File: config.mk
export PLATFORM = asap7
export DESIGN_NAME = vedic_mul_pipe
export DESIGN_NICKNAME = d
export VERILOG_FILES = /design/src/rtl/vedic_mul_pipe.sv
export SDC_FILE = /design/constraint.sdc
export NUM_CORES = 2
export LEC_CHECK = 0
export CAP_MARGIN = 20
export CORE_MARGIN = 1
export CORE_UTILIZATION = 55
export CORNER = TC
export CTS_BUF_LIST = BUFx16f_ASAP7_75t_R
export CTS_CLUSTER_SIZE = 16
export DETAILED_ROUTE_END_ITERATION = 16
export DONT_BUFFER_PORTS = 1
export GPL_ROUTABILITY_DRIVEN = 0
export PLACE_DENSITY = 0.83
export SETUP_SLACK_MARGIN = 15.0
export SYNTH_ARGS = -nofsm -noshare
export SYNTH_HDL_FRONTEND = slang
export SYNTH_SLANG_ARGS = --single-unit
File: constraint.sdc
# times in ps, capacitances in fF
create_clock -name clk -period 2230 [get_ports clk]
set_input_delay 557.5 -clock clk [delete_from_list [all_inputs] [get_ports clk]]
set_output_delay 557.5 -clock clk [all_outputs]
set_load 0.5 [all_outputs]
File: src/rtl/vedic_mul_pipe.sv
// rtl/vedic_mul_pipe.sv - three-stage quadrant-split multiplier with valid/ready flow control
module vedic_mul_pipe #(
    parameter int WIDTH = 32,
    localparam int HALF = WIDTH / 2
) (
    input  logic                 clk,
    input  logic                 rst_n,
    input  logic                 in_valid,
    output logic                 in_ready,
    input  logic [WIDTH-1:0]     in_a,
    input  logic [WIDTH-1:0]     in_b,
    input  logic                 in_signed,
    output logic                 out_valid,
    input  logic                 out_ready,
    output logic [2*WIDTH-1:0]   out_y,
    output logic                 out_signed
);

    logic adv;
    logic xfer;

    // One shared enable: bubbles travel with the data rather than being squeezed out.
    assign adv      = !out_valid || out_ready;
    assign in_ready = adv;
    assign xfer     = in_valid && adv;

    // Stage 1: sign handling and magnitudes
    logic [WIDTH-1:0] mag_a;
    logic [WIDTH-1:0] mag_b;
    logic [WIDTH-1:0] a1;
    logic [WIDTH-1:0] b1;
    logic             neg1;
    logic             sg1;
    logic             v1;

    // The most negative operand negates to itself, which reads back correctly as an unsigned magnitude.
    assign mag_a = (in_signed && in_a[WIDTH-1]) ? -in_a : in_a;
    assign mag_b = (in_signed && in_b[WIDTH-1]) ? -in_b : in_b;

    always_ff @(posedge clk or negedge rst_n) begin
        if (!rst_n) begin
            a1   <= '0;
            b1   <= '0;
            neg1 <= 1'b0;
            sg1  <= 1'b0;
            v1   <= 1'b0;
        end else if (adv) begin
            v1 <= xfer;
            if (xfer) begin
                a1   <= mag_a;
                b1   <= mag_b;
                neg1 <= in_signed && (in_a[WIDTH-1] ^ in_b[WIDTH-1]);
                sg1  <= in_signed;
            end
        end
    end

    // Stage 2: vertical and crosswise quadrant products
    logic [WIDTH-1:0] al;
    logic [WIDTH-1:0] ah;
    logic [WIDTH-1:0] bl;
    logic [WIDTH-1:0] bh;
    logic [WIDTH-1:0] ll2;
    logic [WIDTH-1:0] hl2;
    logic [WIDTH-1:0] lh2;
    logic [WIDTH-1:0] hh2;
    logic             neg2;
    logic             sg2;
    logic             v2;

    assign al = {{HALF{1'b0}}, a1[HALF-1:0]};
    assign ah = {{HALF{1'b0}}, a1[WIDTH-1:HALF]};
    assign bl = {{HALF{1'b0}}, b1[HALF-1:0]};
    assign bh = {{HALF{1'b0}}, b1[WIDTH-1:HALF]};

    always_ff @(posedge clk or negedge rst_n) begin
        if (!rst_n) begin
            ll2  <= '0;
            hl2  <= '0;
            lh2  <= '0;
            hh2  <= '0;
            neg2 <= 1'b0;
            sg2  <= 1'b0;
            v2   <= 1'b0;
        end else if (adv) begin
            v2 <= v1;
            if (v1) begin
                ll2  <= al * bl;
                hl2  <= ah * bl;
                lh2  <= al * bh;
                hh2  <= ah * bh;
                neg2 <= neg1;
                sg2  <= sg1;
            end
        end
    end

    // Stage 3: recombine and apply sign; the product of two magnitudes never carries past 2*WIDTH bits
    logic [2*WIDTH-1:0] p;
    logic [2*WIDTH-1:0] y;

    assign p = {hh2, {WIDTH{1'b0}}}
             + ({{WIDTH{1'b0}}, hl2} << HALF)
             + ({{WIDTH{1'b0}}, lh2} << HALF)
             + {{WIDTH{1'b0}}, ll2};
    assign y = neg2 ? -p : p;

    always_ff @(posedge clk or negedge rst_n) begin
        if (!rst_n) begin
            out_y      <= '0;
            out_signed <= 1'b0;
            out_valid  <= 1'b0;
        end else if (adv) begin
            out_valid <= v2;
            if (v2) begin
                out_y      <= y;
                out_signed <= sg2;
            end
        end
    end

endmodule

File: asap7_excerpts/config.mk
# From asap7/config.mk (excerpt)
# A value set with ?= is a default, which the design's own settings replace.
export DONT_USE_CELLS          = *x1p*_ASAP7* *xp*_ASAP7*
export DONT_USE_CELLS          += SDF* ICG*
export MIN_ROUTING_LAYER       ?= M2
export MIN_CLK_ROUTING_LAYER   ?= M4
export MAX_ROUTING_LAYER       ?= M7
File: asap7_excerpts/tech.lef
# From asap7/lef/asap7_tech_1x_201209.lef (excerpt)
LAYER M1
  TYPE ROUTING ;
  DIRECTION VERTICAL ;
  PITCH 0.036 ;
  WIDTH 0.018 ;
END M1
LAYER M2
  TYPE ROUTING ;
  DIRECTION HORIZONTAL ;
  WIDTH 0.018 ;
  PITCH 0.045 0.036 ;
END M2
LAYER M3
  TYPE ROUTING ;
  DIRECTION VERTICAL ;
  PITCH 0.036 ;
  WIDTH 0.018 ;
END M3
LAYER M4
  TYPE ROUTING ;
  DIRECTION HORIZONTAL ;
  PITCH 0.048 ;
  WIDTH 0.024 ;
END M4
LAYER M5
  TYPE ROUTING ;
  DIRECTION VERTICAL ;
  PITCH 0.048 ;
  WIDTH 0.024 ;
END M5
LAYER M6
  TYPE ROUTING ;
  DIRECTION HORIZONTAL ;
  PITCH 0.064 ;
  WIDTH 0.032 ;
END M6
LAYER M7
  TYPE ROUTING ;
  DIRECTION VERTICAL ;
  PITCH 0.064 ;
  WIDTH 0.032 ;
  TYPE ROUTING ;
  DIRECTION VERTICAL ;
END M7
# From asap7/lef/asap7sc7p5t_28_R_1x_220121a.lef (excerpt)
SITE asap7sc7p5t
  CLASS CORE ;
  SIZE 0.054 BY 0.270 ;
END asap7sc7p5t
File: asap7_excerpts/setRC.tcl
# From asap7/setRC.tcl (excerpt)
# kohm/um and fF/um, for estimates until the routed wires are extracted.
set_layer_rc -layer M2 -resistance 4.62311E-02 -capacitance 1.84542E-01
set_layer_rc -layer M3 -resistance 3.63251E-02 -capacitance 1.53955E-01
set_layer_rc -layer M4 -resistance 2.03083E-02 -capacitance 1.89434E-01
set_layer_rc -layer M5 -resistance 1.93005E-02 -capacitance 1.71593E-01
set_layer_rc -layer M6 -resistance 1.18619E-02 -capacitance 1.76146E-01
set_layer_rc -layer M7 -resistance 1.25311E-02 -capacitance 1.47030E-01
set_wire_rc -signal -resistance 3.23151E-02 -capacitance 1.73323E-01
set_wire_rc -clock -resistance 5.13971E-02 -capacitance 1.44549E-01
File: asap7_excerpts/cells.lib
/* Parts of the Liberty data used for synthesis and timing (excerpt, values as in the source).
   Cells: for some kinds of gate, the type with the most instances after synthesis. Some cells of
   the worst setup path after layout are included. Some of that path's arcs have their delay table,
   in full. Units and nominal conditions, the same in each file, are given once. Everything else is
   left out. */
/* asap7/lib/NLDM/asap7sc7p5t_INVBUF_RVT_TT_nldm_220122.lib.gz */
library (asap7sc7p5t_INVBUF_RVT_TT_nldm_211120) {
  delay_model : table_lookup;
  capacitive_load_unit (1,ff);
  leakage_power_unit : "1pW";
  time_unit : "1ps";
  voltage_unit : "1V";
  input_threshold_pct_fall : 50;
  input_threshold_pct_rise : 50;
  nom_temperature : 25;
  nom_voltage : 0.7;
  output_threshold_pct_fall : 50;
  output_threshold_pct_rise : 50;
  slew_lower_threshold_pct_fall : 10;
  slew_lower_threshold_pct_rise : 10;
  slew_upper_threshold_pct_fall : 90;
  slew_upper_threshold_pct_rise : 90;
  operating_conditions (PVT_0P7V_25C) {
    process : 1;
    temperature : 25;
    voltage : 0.7;
  }
  lu_table_template (delay_template_7x7_x1) {
    variable_1 : input_net_transition;
    variable_2 : total_output_net_capacitance;
  }
  cell (BUFx2_ASAP7_75t_R) {
    area : 0.0729;
    leakage_power () {
      value : 136.426;
    }
    pin (Y) {
      direction : output;
      function : "A";
      max_capacitance : 92.16;
    }
    pin (A) {
      direction : input;
      capacitance : 0.534279;
      rise_capacitance : 0.534279;
      fall_capacitance : 0.53423;
    }
  }
  cell (BUFx3_ASAP7_75t_R) {
    area : 0.08748;
    pin (Y) {
      direction : output;
      function : "A";
      max_capacitance : 92.16;
      timing () {
        related_pin : "A";
        timing_sense : positive_unate;
        timing_type : combinational;
        cell_rise (delay_template_7x7_x1) {
          index_1 ("5, 10, 20, 40, 80, 160, 320");
          index_2 ("1.44, 2.88, 5.76, 11.52, 23.04, 46.08, 92.16");
          values ( \
            "15.3359, 17.743, 21.9643, 29.8402, 45.2127, 75.7325, 136.685", \
            "17.108, 19.5031, 23.7218, 31.6066, 46.9681, 77.5072, 138.462", \
            "20.3993, 22.7706, 26.961, 34.7612, 50.1283, 80.6707, 141.619", \
            "25.6271, 28.069, 32.3295, 40.228, 55.5787, 85.9752, 146.954", \
            "32.6833, 35.2581, 39.5581, 47.4627, 62.842, 93.3083, 154.336", \
            "41.9449, 44.8229, 49.3642, 57.2867, 72.6131, 103.187, 164.469", \
            "53.6869, 56.99, 62.0785, 70.2437, 85.4655, 115.86, 176.886" \
          );
        }
      }
    }
    pin (A) {
      direction : input;
      capacitance : 0.62959;
      rise_capacitance : 0.62959;
      fall_capacitance : 0.629566;
    }
  }
  cell (INVx1_ASAP7_75t_R) {
    area : 0.04374;
    leakage_power () {
      value : 51.1588;
    }
    pin (Y) {
      direction : output;
      function : "!A";
      max_capacitance : 46.08;
      timing () {
        related_pin : "A";
        timing_sense : negative_unate;
        timing_type : combinational;
        cell_rise (delay_template_7x7_x1) {
          index_1 ("5, 10, 20, 40, 80, 160, 320");
          index_2 ("0.72, 1.44, 2.88, 5.76, 11.52, 23.04, 46.08");
          values ( \
            "6.90715, 9.84125, 15.5755, 26.9756, 49.6911, 95.0852, 185.841", \
            "8.69936, 11.6159, 17.3129, 28.738, 51.4415, 96.774, 187.526", \
            "11.5932, 15.2686, 21.1646, 32.4575, 55.0418, 100.506, 191.151", \
            "15.6899, 20.6986, 28.2361, 39.9619, 62.513, 107.798, 198.791", \
            "21.0838, 28.1233, 38.7407, 54.3196, 77.9532, 123.03, 213.516", \
            "28.5652, 38.3047, 53.061, 74.7708, 106.1, 154.007, 243.749", \
            "38.8422, 52.0426, 72.259, 102.852, 146.785, 210.057, 305.864" \
          );
        }
      }
    }
    pin (A) {
      direction : input;
      capacitance : 0.619928;
      rise_capacitance : 0.619928;
      fall_capacitance : 0.619647;
    }
  }
}
/* asap7/lib/NLDM/asap7sc7p5t_SIMPLE_RVT_TT_nldm_211120.lib.gz */
library (asap7sc7p5t_SIMPLE_RVT_TT_nldm_211120) {
  lu_table_template (delay_template_7x7_x1) {
    variable_1 : input_net_transition;
    variable_2 : total_output_net_capacitance;
  }
  cell (FAx1_ASAP7_75t_R) {
    area : 0.20412;
    leakage_power () {
      value : 212.189;
    }
    pin (CON) {
      direction : output;
      function : "(!A * !B) + (!A * !CI) + (!B * !CI)";
      max_capacitance : 46.08;
    }
    pin (SN) {
      direction : output;
      function : "(A * B * !CI) + (A * !B * CI) + (!A * B * CI) + (!A * !B * !CI)";
      max_capacitance : 46.08;
    }
    pin (A) {
      direction : input;
      capacitance : 1.82696;
      rise_capacitance : 1.82329;
      fall_capacitance : 1.82696;
    }
    pin (B) {
      direction : input;
      capacitance : 1.99671;
      rise_capacitance : 1.99586;
      fall_capacitance : 1.99671;
    }
    pin (CI) {
      direction : input;
      capacitance : 1.49446;
      rise_capacitance : 1.4923;
      fall_capacitance : 1.49446;
    }
  }
  cell (NOR2x1_ASAP7_75t_R) {
    area : 0.08748;
    leakage_power () {
      value : 82.0628;
    }
    pin (Y) {
      direction : output;
      function : "(!A * !B)";
      max_capacitance : 46.08;
      timing () {
        related_pin : "B";
        timing_sense : negative_unate;
        timing_type : combinational;
        cell_fall (delay_template_7x7_x1) {
          index_1 ("5, 10, 20, 40, 80, 160, 320");
          index_2 ("0.72, 1.44, 2.88, 5.76, 11.52, 23.04, 46.08");
          values ( \
            "7.43746, 9.9339, 14.7059, 24.0768, 42.7838, 80.1094, 154.764", \
            "9.06089, 11.5417, 16.4448, 25.7787, 44.5342, 81.8424, 156.466", \
            "11.6821, 14.8341, 19.867, 29.299, 48.0189, 85.2409, 159.968", \
            "15.2783, 19.5744, 26.2043, 36.3938, 55.0684, 92.5107, 166.811", \
            "20.1884, 25.9605, 35.1044, 48.7026, 69.7167, 107.044, 181.205", \
            "26.9752, 34.8514, 47.2917, 66.0905, 94.0984, 135.964, 210.14", \
            "36.3657, 47.0843, 63.6853, 89.4632, 127.108, 184.665, 268.804" \
          );
        }
      }
    }
    pin (A) {
      direction : input;
      capacitance : 1.00136;
      rise_capacitance : 0.963743;
      fall_capacitance : 1.00136;
    }
    pin (B) {
      direction : input;
      capacitance : 1.01718;
      rise_capacitance : 1.01718;
      fall_capacitance : 1.01471;
    }
  }
  cell (XNOR2x2_ASAP7_75t_R) {
    area : 0.16038;
    leakage_power () {
      value : 236.537;
    }
    pin (Y) {
      direction : output;
      function : "(A * B) + (!A * !B)";
      max_capacitance : 92.16;
    }
    pin (A) {
      direction : input;
      capacitance : 0.972655;
      rise_capacitance : 0.968393;
      fall_capacitance : 0.972655;
    }
    pin (B) {
      direction : input;
      capacitance : 0.940348;
      rise_capacitance : 0.940348;
      fall_capacitance : 0.83577;
    }
  }
}
Cells and area after synthesis, for the excerpt's cell types --
Cells by type:
- INVx1 | count 1413, area 61.805 µm²
- NOR2x1 | count 1051, area 91.941 µm²
- FAx1 | count 785, area 160.234 µm²
- XNOR2x2 | count 405, area 64.954 µm²
- BUFx2 | count 353, area 25.734 µm²
- other types (36) | count 2505, area 344.132 µm²
- all cells | count 6512, area 748.800 µm²

Slew, load and delay along the final worst setup path --
Loads are pin plus wire capacitance. Wire resistance can move a delay away from a plain table lookup.
Start of the path: kind in2out, input arrival 557.5 ps
Arcs:
- NOR2x1 | pins B->Y, transitions rise->fall, wire delay to the input 0.2 ps, slew at the input 0.7 ps, fanout 6, load capacitance 5.17 fF, cell delay 20.4 ps, output arrival 578.1 ps
- INVx1 | pins A->Y, transitions fall->rise, wire delay to the input 0.2 ps, slew at the input 47.3 ps, fanout 1, load capacitance 1.12 fF, cell delay 19.6 ps, output arrival 598.0 ps
- BUFx3 | pins A->Y, transitions rise->rise, wire delay to the input 0.1 ps, slew at the input 22.1 ps, fanout 13, load capacitance 15.97 fF, cell delay 38.1 ps, output arrival 636.2 ps
End of the path: arrival time 643.3 ps, required time 1672.5 ps, slack 1029.2 ps

==> results by group <==
Outcome
  • Status: complete, but fails checks
  • Violated checks: max-slew violations

Drt
  • M3 wire length: 7470 um
  • Vias: 50807
  • TritonRoute pass-1 iters: 5
  • Drt total wl: between 15000 and 20000 um
  • DR WL M4: 2970 um
  • M2 wire length: 4760 um
  • Via/cell ratio: 7.40
  • Per-cell routed wire length: between 2 and 2.5 um
  • Max Used Layer: M6
  • DRC Markers: 0
  • 1st-iter DRT viols: 1216
  • DRT antenna net count: 0

Synth
  • Largest area contributor in the synthesized netlist: FAx1
  • Mapped cell area: 749 sq um
  • Count leader, synth: INVx1
  • Yosys cell types: 41
  • Mapped Cells: between 6000 and 7000
  • Yosys reg bits: 264
  • Post-synth top flop: DFFASRHQNx1
  • Post-synth top cells: INVx1 (1413), NOR2x1 (1051), FAx1 (785), XNOR2x2 (405), BUFx2 (353)
  • Top post-synthesis cells by area: FAx1 (21%), DFFASRHQNx1 (13%), NOR2x1 (12%)
  • Avg Cell Area, Syn: 0.115 sq um
  • Warnings from Yosys: 1
  • Register area share after synthesis: 13.4%
  • Asr flop ratio synth: 100%
  • Share of the synthesized area in the top cell type: 21.4%

Critical path
  • CP startpoint kind: input port
  • Maximum fanout along the worst path: 13
  • Crit path cell chain: NOR2x1, INVx1, BUFx3
  • CP peak stage delay: 38 ps
  • Reg2Reg Launch Point: b1[12]
  • Setup crit end kind: output port
  • Crit path arrival time: about 640 ps
  • Crit path max-delay cell type: BUFx3
  • Crit path buf inv count: 2
  • Crit Path Category: in -> out
  • R2R Setup Slk: 1145 ps
  • Worst R2R Path Depth: 23
  • R2r endpoint: ll2[27]
  • Worst EP required: 1673 ps
  • Crit-path leading delay family: buffers and inverters

CTS
  • Post-CTS setup buffer count: 0
  • Maximum clock insertion buffer count: 3
  • CTS resizes: 0
  • CTS Hold Bufs: 0
  • Clk root buf: BUFx16f
  • Clock Pin Slew Worst Setup and Hold Paths: between 10 and 15 ps
  • CTS Sinks: 264
  • Htree depth: 1
  • Clock Latency Late Sink: 83 ps
  • CTS tree: done
  • CTS buffer count: 20

STA
  • Clk_skew: 11.1 ps
  • Sum of negative setup slack: 0 ps
  • Maximum clock frequency: 833 MHz
  • RSZ-0062 raised after global routing: no
  • Hold Vio Cnt, Final: 0
  • Slew @ Worst Pin: 368 ps
  • Period Utilization, post-route: 53.8%
  • Relative slew slack: -15.1%
  • Final Setup Violations: 0
  • Tmin final: 1201 ps
  • Slew Limit Fails: 86

Floorplan
  • Site Rows: between 100 and 150
  • Width of the die: 38.9 um
  • Die height: 38.9 um
  • DIE AREA: 1510 sq um
  • Core ar.: 1350 sq um
  • Effective utilization at floorplan: 55.4%
  • Io pins: about 140

Placement
  • I/O Buffers: 0
  • Post-DP HPWL: 12100 um

Final layout
  • Nets: 7374
  • Fraction of layout cells with a size suffix above 1: 26.8%
  • Layout Area Growth over Synthesis: 1.35%
  • Diodes inserted: 0

Hold path
  • WHS Path Cells: 1
  • Hold Crit Class: reg -> reg
  • Hold path start: hh2[0]
  • Hold EP: hh2[0]

GRT
  • Vias in the first global route: a little under 50000
  • GR Overflow Total: 0
  • Total track usage: between 10 and 15%
  • Largest net degree at the start of global routing: ~180
  • First-pass GRT wire length: 24700 um

Job
  • Max Cap Viol: 0
## stage by stage
step	hold slack, ps	instance area, sq um	utilization (%)	setup slack, ps	instances
after CTS	57.7	758	56.1	1028	6863
after floorplan	54.8	760	-	1035	6775
after global routing	58.6	759	56.1	1025	6864
final	57.5	759	56.1	1029	6864
after detailed placement	57.5	751	55.6	1029	6838
after global placement	56.5	751	55.6	1028	6838
## flip-flops by register name, indices dropped and copies added, names as in the netlist
register    count
a1             32
b1             32
hh2            32
hl2            32
lh2            32
ll2            32
neg1            1
neg2            1
out_signed      1
out_valid       1
out_y          64
sg1             1
sg2             1
v1              1
v2              1
## cells by family after synthesis
| group | after synthesis | share of synthesized area (%) |
|---|---|---|
| AOI/OAI and AO/OA | 775 | 11.7 |
| buffers and inverters | 1767 | 11.7 |
| and+or+nand+nor | 2121 | 25.3 |
| adders and majority gates | 919 | 23.7 |
| other | 1 | 0.00584 |
| DFF | 264 | 13.4 |
| xor gates and xnor gates | 665 | 14.2 |
## cell usage in the layout, fill, tap and decap left out, drive strengths merged, types with 81 or more instances in the layout
master     synthesis  routed
INV             1413    1417
NOR2            1051    1051
FA               785     785
XNOR2            405     405
OA21             273     273
DFFASRHQN        264     264
TIEHI              1     264
XOR2             260     260
OR2              260     260
NAND2            224     224
AND2             215     215
AO21             208     208
OR3              161     161
MAJ              134     134
BUF              354      97
AND3              81      81
## final cells by class
class / count / area (sq um)
fillers: 6539 / 593
tie cells: 264 / 11.5
repair buffers: 77 / 7.55
inverters: 1413 / 61.8
well taps: 341 / 9.94
clock buffers: 20 / 6.42
flip-flops and latches: 264 / 100
clock inverters: 5 / 0.598
multi-input cells: 4480 / 561
## layer usage
metal | vias to the layer above | global-route usage, %
M7 | - | 0
M1 | 17595 | -
M2 | 28638 | 29.7
M4 | 201 | 4.93
M6 | 0 | 0
M3 | 4369 | 24.6
M5 | 4 | 0.982
## how the worst max path moves through the flow
stage / cells after the start / start / end / slack, ps
after floorplan: 3 / out_ready / in_ready / 1035
after detailed placement: 3 / out_ready / in_ready / 1029
after global routing: 3 / out_ready / in_ready / 1025
final: 3 / out_ready / in_ready / 1029
after global placement: 3 / out_ready / in_ready / 1028
after CTS: 3 / out_ready / in_ready / 1028
Power is left out: the tool's default activity adds up to more than one toggle a clock period on the data nets, which glitch-free logic cannot reach.
